===== src/rtl/instr_decoder_pkg.sv =====
// Shared MIPS decode constants: opcodes, function codes and Tnew latency classes.
// Also consumed by the E/M/W pipeline registers for Tnew bookkeeping.
package instr_decoder_pkg;

  localparam logic [5:0] OP_RTYPE = 6'h00;
  localparam logic [5:0] OP_ORI   = 6'h0D;
  localparam logic [5:0] OP_LUI   = 6'h0F;
  localparam logic [5:0] OP_LW    = 6'h23;
  localparam logic [5:0] OP_SW    = 6'h2B;
  localparam logic [5:0] OP_BEQ   = 6'h04;
  localparam logic [5:0] OP_JAL   = 6'h03;

  localparam logic [5:0] FN_ADDU  = 6'h21;
  localparam logic [5:0] FN_SUBU  = 6'h23;
  localparam logic [5:0] FN_JR    = 6'h08;

  localparam logic [1:0] T_PC     = 2'd0;
  localparam logic [1:0] T_ALU    = 2'd1;
  localparam logic [1:0] T_DM     = 2'd2;

  typedef struct packed {
    logic addu;
    logic subu;
    logic ori;
    logic lui;
    logic lw;
    logic jal;
    logic sw;
    logic beq;
    logic jr;
  } dec_flags_t;

  // Result latency: ALU ops produce in E, loads in M, everything else produces nothing.
  function automatic logic [1:0] tnew_of(input dec_flags_t f);
    logic [1:0] t;
    t = T_PC;
    if (f.addu || f.subu || f.ori || f.lui) t = T_ALU;
    else if (f.lw)                          t = T_DM;
    return t;
  endfunction

endpackage


===== src/rtl/instr_decoder_mon.sv =====
// Clocked illegal-instruction monitor: sticky flag, saturating count and first offending opcode.
module instr_decoder_mon
  import instr_decoder_pkg::*;
#(
  parameter int CNT_W = 8
) (
  input  logic             clk,
  input  logic             reset,
  input  logic             valid,
  input  logic             illegal,
  input  logic [5:0]       op,
  output logic             illegal_seen,
  output logic [CNT_W-1:0] illegal_cnt,
  output logic [5:0]       first_bad_op
);

  localparam logic [CNT_W-1:0] CNT_MAX = '1;

  logic             seen_q, seen_d;
  logic [CNT_W-1:0] cnt_q, cnt_d;
  logic [5:0]       bad_op_q, bad_op_d;

  always_comb begin
    seen_d   = seen_q;
    cnt_d    = cnt_q;
    bad_op_d = bad_op_q;
    if (valid && illegal) begin
      seen_d = 1'b1;
      if (cnt_q != CNT_MAX) cnt_d = cnt_q + 1'b1;
      // Only the very first offender is kept for debug.
      if (!seen_q) bad_op_d = op;
    end
  end

  always_ff @(posedge clk) begin
    if (!reset) begin
      seen_q   <= 1'b0;
      cnt_q    <= '0;
      bad_op_q <= '0;
    end else begin
      seen_q   <= seen_d;
      cnt_q    <= cnt_d;
      bad_op_q <= bad_op_d;
    end
  end

  assign illegal_seen = seen_q;
  assign illegal_cnt  = cnt_q;
  assign first_bad_op = bad_op_q;

endmodule


===== src/rtl/instr_decoder.sv =====
// Combinational MIPS opcode/function decoder with Tnew class and an illegal-encoding monitor.
// Define INSTR_DECODER_EXT_EN to decode sw/beq/jr; otherwise they are reported as illegal.
module instr_decoder
  import instr_decoder_pkg::*;
#(
  parameter int CNT_W = 8
) (
  input  logic             clk,
  input  logic             reset,
  input  logic             valid,
  input  logic [5:0]       op,
  input  logic [5:0]       func,
  output logic             addu,
  output logic             subu,
  output logic             ori,
  output logic             lui,
  output logic             lw,
  output logic             jal,
  output logic             sw,
  output logic             beq,
  output logic             jr,
  output logic             nop,
  output logic             illegal,
  output logic [1:0]       tnew,
  output logic             illegal_seen,
  output logic [CNT_W-1:0] illegal_cnt,
  output logic [5:0]       first_bad_op
);

  dec_flags_t flags;
  logic       rtype;

  assign rtype = (op == OP_RTYPE);

  always_comb begin
    flags      = '0;
    flags.addu = rtype && (func == FN_ADDU);
    flags.subu = rtype && (func == FN_SUBU);
    flags.ori  = (op == OP_ORI);
    flags.lui  = (op == OP_LUI);
    flags.lw   = (op == OP_LW);
    flags.jal  = (op == OP_JAL);
`ifdef INSTR_DECODER_EXT_EN
    flags.sw   = (op == OP_SW);
    flags.beq  = (op == OP_BEQ);
    flags.jr   = rtype && (func == FN_JR);
`else
    flags.sw   = 1'b0;
    flags.beq  = 1'b0;
    flags.jr   = 1'b0;
`endif
  end

  assign addu    = flags.addu;
  assign subu    = flags.subu;
  assign ori     = flags.ori;
  assign lui     = flags.lui;
  assign lw      = flags.lw;
  assign jal     = flags.jal;
  assign sw      = flags.sw;
  assign beq     = flags.beq;
  assign jr      = flags.jr;

  // All-zero word is the pipeline bubble, never an illegal instruction.
  assign nop     = rtype && (func == 6'd0);
  assign illegal = !(|flags) && !nop;
  assign tnew    = tnew_of(flags);

  instr_decoder_mon #(
    .CNT_W(CNT_W)
  ) u_mon (
    .clk          (clk),
    .reset        (reset),
    .valid        (valid),
    .illegal      (illegal),
    .op           (op),
    .illegal_seen (illegal_seen),
    .illegal_cnt  (illegal_cnt),
    .first_bad_op (first_bad_op)
  );

endmodule


===== config.mk =====
export PLATFORM = ihp-sg13g2
export DESIGN_NAME = instr_decoder
export DESIGN_NICKNAME = d
export VERILOG_FILES = /design/src/rtl/instr_decoder_pkg.sv /design/src/rtl/instr_decoder_mon.sv /design/src/rtl/instr_decoder.sv
export SDC_FILE = /design/constraint.sdc
export NUM_CORES = 1
export LEC_CHECK = 0
export BUFFER_PORTS_ARGS = -buffer_cell sg13g2_buf_2
export CORE_AREA = 18 18 81 84
export CTS_CLUSTER_SIZE = 5
export DETAILED_ROUTE_END_ITERATION = 6
export DIE_AREA = 0 0 99 102
export PLACE_DENSITY = 0.71
export SLEW_MARGIN = 20
export SYNTH_ARGS = -nofsm -noshare
export SYNTH_HDL_FRONTEND = slang
export SYNTH_SLANG_ARGS = --single-unit

===== constraint.sdc =====
create_clock -name clk -period 1.2 [get_ports clk]
set_clock_uncertainty 0.05 [all_clocks]
set_input_delay 0.18 -clock clk [delete_from_list [all_inputs] [get_ports clk]]
set_output_delay 0.18 -clock clk [all_outputs]
set_load 0.05 [all_outputs]

Yosys cells after proc, flatten, opt, wreduce, memory -nomap -nowiden
Cells that the tools add are included.

storage, ports and cells
  register bits = 15
  input port bits = 15
  output and inout port bits = 28
  logic and storage cells = 29

cells by class
  add/sub/neg operators = 1
  equality and inequality tests = 7
  multiplexer cells = 2
  bitwise logic cells = 1
  reduce and logical (&&, ||, !) cells = 15

operator list
  operator                                              number
  equality test 6 bit (second input constant)           3
  equality test 6 x 4 -> 1 bit (second input constant)  2
  zero test 6 bit                                       2
  adder 8 x 1 -> 8 bit (second input constant)          1
  inequality test 8 bit (second input constant)         1
  equality test 6 x 2 -> 1 bit (second input constant)  1
  OR reduction 6 bit                                    1
  logical AND 1 bit                                     5
  two-way mux 2 bit                                     2
  AND reduction 2 bit                                   2
  logical OR 1 bit                                      3
  zero test 1 bit                                       2
  inverter 1 bit                                        1

Depth between registers and ports, before layout
Gate-level depths: netlist of run 1.

  depth after elaboration = 7
  depth in mapped cells = 7
  mapped depth without buffers = 5

Hierarchy
Synthesis of run 1 repeated with hierarchy kept, for this count alone.

second synthesis, totals
  cells, all modules = 106
  area, all modules = 1547.6 µm²

modules (own cells, without submodules)
  module             instances  cells each  area an instance (µm²)  seq. area each (µm²)
  instr_decoder_mon  1          74          1261.0                  734.8
  instr_decoder      1          32          286.6                   0.0

Worst setup path before layout of run 1
OpenSTA, ideal clock, no wires.

  kind = register to register
  start point = reg u_mon.cnt_q[0], in the netlist u_mon.illegal_cnt[0]
  end point = reg u_mon.cnt_q[5], in the netlist u_mon.illegal_cnt[5]
  library setup time = 0.122 ns
  arrival = 1.075 ns
  required time = 1.028 ns
  setup slack = -0.047 ns
  cell stages (with the launch flop) = 7
  path buffers = 1
  clock period less this slack = 1.247 ns
  cells stage by stage = dfrbpq_1 -> and4_2 -> a21o_1 -> a221oi_1 -> buf_4 -> nand3_1 -> mux2_1

on the way
  word-level cells in the longest chain between the ends = 2
  elaborated cells on any way between the ends = 3
  classes of those cells = add/sub: 1; eq/ne: 1; reduce/logical: 1

RTL lines
  what                                                                          RTL line                 text
  from (decl)                                                                   instr_decoder_mon.sv:20  logic [CNT_W-1:0] cnt_q, cnt_d;
  from (signal assigned)                                                        instr_decoder_mon.sv:42  cnt_q <= cnt_d;
  parallel branches: the longest is 2 deep, another holds adder 8 x 1 -> 8 bit  -

Several ways; the timed one is not identified.
A chain may end at the register's enable or synchronous reset.

Final worst setup path of run 1
  start point = in func[4]
  end point = out subu

on the way
  word-level cells in the longest chain between the ends = 2

RTL lines
  what                 RTL line             text
  from (decl)          instr_decoder.sv:12  input logic [5:0] func,
  equality test 6 bit  instr_decoder.sv:38  flags.subu = rtype && (func == FN_SUBU);
  logical AND 1 bit    instr_decoder.sv:38
  to (decl)            instr_decoder.sv:14  output logic subu,

No other way between the ends.

==> flow_summary.json, run 1 <==
{
  "cts_buffer_depth": 2,
  "nets": 203,
  "yosys.area_share.simple_pct": 26.93,
  "ys_top_cells_by_count": "15 x dfrbpq_1, 12 x a21oi_1, 9 x inv_1, 9 x nor2_1",
  "drc": 0,
  "rr_worst_depth": 7,
  "antenna_cells": 0,
  "port_buffers": 39,
  "maxSlewHeadroom_pct": 91.04,
  "yosysTopAreaCellShare_pct": 44.70,
  "power_density_nw_per_um2": 459.2,
  "synth_comb_area_leader": "simple AND/OR/NAND/NOR gates",
  "htreeDepth": 2,
  "status": "completed",
  "fmax_ghz": 0.8478,
  "io_pins": 43,
  "max-cap-violations": 0,
  "min_from": "reset",
  "avgSynthCellArea_um2": 14.94,
  "vias": 970,
  "r2r-start": "u_mon.illegal_cnt[7]",
  "final_util_pct": 60.23,
  "synthCells": 110,
  "worst_setup_path_end_kind": "output pin",
  "power_frac_comb_pct": 16.5,
  "power_switching_mw": 0.2350,
  "fin_ws_ns": 0.02041,
  "cts_buffers": 5,
  "ys.flop_type": "dfrbpq_1",
  "slew_viol_final": 0,
  "cp_max_fo": 3,
  "cts_sinks": 15,
  "rows": 17,
  "required_ns": 0.97,
  "clk_pin_slew_ns": 0.04,
  "reg2reg_to": "u_mon.illegal_cnt[1]",
  "synth_compound_area_share_pct": 16.55,
  "drive_gt1_share_pct": 31.75,
  "peakVddDrop_v": 0.004394,
  "die_y_um": 102,
  "clock_latency_ns": 0.18,
  "synth_cell_types": 28,
  "swShare_pct": 21.19,
  "finalPower_mw": 1.109,
  "p_seq_share_pct": 63.8,
  "muxShareOfSynthArea_pct": 1.104,
  "dp_hpwl_um": 3224,
  "taps": 0,
  "synth_most_common_cell": "dfrbpq_1",
  "cp-start-kind": "input pin",
  "antenna_found_initial": 0,
  "worstSetupPathType": "in2out",
  "grt.overflow.total": 0,
  "place_congestion": 0.4600,
  "worst_path_dominant_cell_family": "simple AND/OR/NAND/NOR gates",
  "die-width_um": 99,
  "grt_use_total_pct": 5.215,
  "setup_viol": 0,
  "tightest_slew_ns": 0.2246,
  "dr.pass1.iters": 4,
  "root_buffer": "buf_2",
  "totalWireLength_um": 3969,
  "crit_arrival_ns": 0.95,
  "crit_chain": "buf_16 -> nor4_2 -> and3_2 -> nand3_1 -> nor2_2 -> buf_8",
  "cp_num_buf_inv": 2,
  "drv_fanout": 0,
  "area_growth_pct": 46.91,
  "synthTopCellsByArea": "dfrbpq_1 45%, a21oi_1 6.6%, a21o_1 4.6%",
  "hold_violations": 0,
  "whs_endpoint": "u_mon.illegal_seen",
  "yosys.area.top_type": "dfrbpq_1",
  "clkPwrFrac_pct": 19.7,
  "grt_max_degree": 9,
  "antenna_left": 0,
  "vias_per_cell": 5.132,
  "fp.dieArea_um2": 10100,
  "layout_min_cycle_time_ns": 1.180,
  "wl_per_cell_um": 21.00,
  "r2r_setup_slack_ns": 0.07,
  "intPower_mw": 0.8738,
  "core_area_um2": 4010,
  "min_path_type": "in2reg",
  "grt_pass1_wl_um": 5659,
  "drt_iter0_markers": 81,
  "cts_tree": "built",
  "synth_xor_area_share_pct": 0.8830,
  "grt_setup_unrepaired": "true",
  "dpl_worst_slack_ns": -0.08467,
  "start_util_pct": 41.00,
  "syn_area_um2": 1644,
  "slowest_stage": "and3_2",
  "period_share_pct": 98.30,
  "cp-startpoint": "func[4]",
  "yosysSeqAreaShare_pct": 44.70,
  "power_leakage_nw": 110.9,
  "synth.ff_latch_count": 15,
  "ys_warn_count": 1,
  "first_global_vias": 880,
  "holdPathStages": 3,
  "slowest_delay_ns": 0.18
}
worst max-delay path by stage:
| stage | end | cells after the start |
|---|---|---|
| 6_report | subu | 6 |
| 2_1_floorplan | addu | 5 |
| 5_1_grt | u_mon.illegal_cnt[1] | 7 |
| 3_3_place_gp | u_mon.illegal_cnt[5] | 7 |
| 4_1_cts | subu | 6 |
| 3_5_place_dp | subu | 6 |
what timing repair did:
action / CTS / global route
endpoints found under the setup margin: 4 / 8
hold buffers: 0 / 0
pin swaps: 1 / 7
resized for setup: 3 / 13
setup buffers: 1 / 3
worst min-delay path, cell delays in order:
cell	delay, ns
buf_2	0.07
o21ai_1	0.04
inv_1	0.03
sequential cells by signal (all words and copies together), names as in the netlist:
| register | cells |
|---|---|
| u_mon.illegal_seen | 1 |
| u_mon.illegal_cnt | 8 |
| u_mon.first_bad_op | 6 |
cell usage in the layout (no fill, tap or decap), drive strengths merged, types with 2 or more instances in the layout:
master,count
nor3,2
a21oi,12
buf,70
and4,4
o21ai,2
nand2b,7
nand2,7
nor2b,3
nor2,9
inv,11
dfrbpq,15
tiehi,15
a21o,6
nand3,6
and2,4
a221oi,4
nand4,2
tielo,3
cells by family after synthesis:
logic type                count (synthesis)
xor gates and xnor gates                  1
AOI/OAI and AO/OA                        25
and+or+nand+nor                          48
DFF                                      15
buffers and inverters                    18
muxes                                     1
other                                     2
stage by stage:
step | cells | instance area, um2 | setup TNS [ns] | hold WS (ns)
after floorplan | 126 | 1764 | -0.1109 | 0.2146
after global placement | 177 | 2205 | -0.4399 | 0.2437
after detailed placement | 177 | 2205 | -0.9113 | 0.2527
after CTS | 186 | 2293 | 0 | 0.1120
after global routing | 189 | 2415 | -0.03012 | 0.09566
final | 189 | 2415 | 0 | 0.1142
final cells by class:
type	count	area, um2
clock buffers	7	59.88
clock inverters	1	5.443
fillers	231	1595
inverters	10	67.13
multi-input cells	75	774.7
flip-flops and latches	15	742.1
tie cells	18	130.6
repair buffers	63	635.0
metal layers:
layer   track usage, %  up-vias  wire length (um)
Metal1               -      523                 -
Metal2           14.95      421              2392
Metal3           6.763       26              1498
Metal4               0        0                78
Metal5               0        -                 0
power groups by stage:
stage	logic, mW	registers, mW	clock network (mW)
after detailed placement	0.167	0.719	0
final	0.183	0.707	0.218
after global routing	0.197	0.707	0.250
after CTS	0.168	0.709	0.222
after global placement	0.162	0.717	0
after floorplan	0.0718	0.750	0
Note: power is estimated with default switching activity, not from simulation.
==> run 2, diff against run 1 <==
--- a/config.mk
+++ b/config.mk
@@ -12,4 +12,5 @@
 export DIE_AREA = 0 0 99 102
 export PLACE_DENSITY = 0.71
+export SETUP_SLACK_MARGIN = 0.05
 export SLEW_MARGIN = 20
 export SYNTH_ARGS = -nofsm -noshare
--- a/constraint.sdc
+++ b/constraint.sdc
@@ -3,3 +3,3 @@
 set_input_delay 0.18 -clock clk [delete_from_list [all_inputs] [get_ports clk]]
 set_output_delay 0.18 -clock clk [all_outputs]
-set_load 0.05 [all_outputs]
+set_load 0.02 [all_outputs]
==> run 2 against run 1 <==
Effect of this change: combinational power fell by 18%; fmax rose by 2.6%; critical path depth rose by 1; setup slack improved by 0.030 ns; sequential power barely moved; total power fell by 4.3%; worst hold slack got worse by 0.014 ns; non-clock buffer count rose by 2; cell count did not move; die area did not move; largest power group unchanged.
==> flow_summary.json, run 2 (same netlist as run 1, synthesis figures left out) <==
{
  "crit_arrival_ns": 0.92,
  "place_inst": 176,
  "die-width_um": 99,
  "cp_common_cell": "buf_2",
  "die_y_um": 102,
  "fp.dieArea_um2": 10100,
  "fin_cells": 189,
  "worst_setup_path_end_kind": "output pin",
  "clock_latency_ns": 0.19,
  "status": "completed",
  "core_area_um2": 4010,
  "grt_setup_unrepaired": "true",
  "tightest_slew_ns": 0.2478,
  "rr_worst_depth": 7,
  "power_density_nw_per_um2": 447.7,
  "period_share_pct": 95.82,
  "setup_viol": 0,
  "holdPathStages": 3,
  "largest_reg_flops": 8,
  "drv_fanout": 0,
  "power_leakage_nw": 113.1,
  "antenna_found_initial": 0,
  "cts_tree": "built",
  "clk_pin_slew_ns": 0.05,
  "slowest_delay_ns": 0.16,
  "antenna_cells": 0,
  "place_congestion": 0.4783,
  "grt_max_degree": 9,
  "slew_viol_final": 0,
  "wl_per_cell_um": 19.54,
  "final_cell_mix": "45 x buf_2, 23 x buf_1, 15 x tiehi",
  "maxSlewHeadroom_pct": 90.12,
  "drive_gt1_share_pct": 31.75,
  "nets": 205,
  "dr.pass1.iters": 4,
  "rows": 17,
  "drc": 0,
  "cts_sinks": 15,
  "required_ns": 0.97,
  "fin_area_um2": 2371,
  "cp_max_fo": 3,
  "io_pins": 43,
  "root_buffer": "buf_2",
  "port_buffers": 39,
  "drt_iter0_markers": 55,
  "first_global_vias": 895,
  "fmax_ghz": 0.8697,
  "grt.overflow.total": 0,
  "start_util_pct": 41.00,
  "antenna_left": 0,
  "grt_use_total_pct": 5.027,
  "htreeDepth": 2,
  "max-cap-violations": 0,
  "totalWireLength_um": 3693,
  "vias_per_cell": 5.106,
  "hold_violations": 0,
  "grt_pass1_wl_um": 5407,
  "layout_commonest_cell": "buf_2",
  "wirelength_metal2_um": 2128,
  "holdBufCountCts": 0,
  "slowest_stage": "and3_1",
  "dp_hpwl_um": 3004,
  "cts_buffers": 5,
  "dr_wl_metal4_um": 83,
  "taps": 0,
  "area_growth_pct": 44.26,
  "placed_area_um2": 2175,
  "min_path_type": "in2reg",
  "vias": 965,
  "cp-start-kind": "input pin",
  "crit_chain": "buf_16 -> nor4_2 -> and3_1 -> buf_2 -> nand3_1 -> nor2_1 -> buf_2",
  "worstSetupPathType": "in2out",
  "cts_buffer_depth": 2,
  "layout_min_cycle_time_ns": 1.150,
  "peakVddDrop_v": 0.006646,
  "wl_metal3_um": 1480
}
## run 2: worst paths after layout
kind                          endpoint  slack, ns            startpoint
setup / recovery                  addu       0.05               func[4]
hold reg to reg   u_mon.illegal_cnt[7]       0.26  u_mon.illegal_cnt[7]
hold / removal      u_mon.illegal_seen       0.10                 reset
setup reg to reg  u_mon.illegal_cnt[0]       0.10  u_mon.illegal_cnt[3]
## run 2: where the power goes
group	switching, mW	internal (mW)
Clock	0.121	0.0849
Sequential	0.00666	0.699
Combinational	0.0821	0.0683
## run 2: per-stage QoR
stage / total power, mW / util (%) / TNS (ns) / hold slack [ns] / setup WS [ns]
after global routing: 1.106 / 59.14 / -0.005463 / 0.08483 / -0.005463
after CTS: 1.051 / 56.24 / 0 / 0.09431 / 0.03604
after detailed placement: 0.8478 / 54.25 / -0.1160 / 0.2459 / -0.04626
after global placement: 0.8442 / 54.25 / -0.04248 / 0.2419 / -0.01804
after floorplan: 0.7898 / - / 0 / 0.2146 / 0.08272
final: 1.062 / 59.14 / 0 / 0.1001 / 0.05020
## run 2: critical path: cells and delay by family
family | cells | cell delay, ns
buf+inv | 3 | 0.26
simple gates | 4 | 0.49
## run 2: routing by layer
layer   track usage (%)  share of wire, %  vias up
Metal1                -                 -      526
Metal2            13.96                58      420
Metal3            6.875                40       19
Metal4                0               2.2        0
Metal5                0                 0        -
## run 2: repair_timing
item	4_1_cts	5_1_grt
endpoints found under the hold margin	0	0
pin swaps	3	10
setup buffers	1	6
gates resized for setup	3	12
setup endpoints to repair	8	15
## run 2: final cells by class
type                    instances  area, um2
multi-input cells              75      778.4
tie cells                      18      130.6
inverters                      10      67.13
fillers                       237       1638
clock inverters                 1      5.443
flip-flops and latches         15      745.7
repair buffers                 65      598.8
clock buffers                   5      45.36
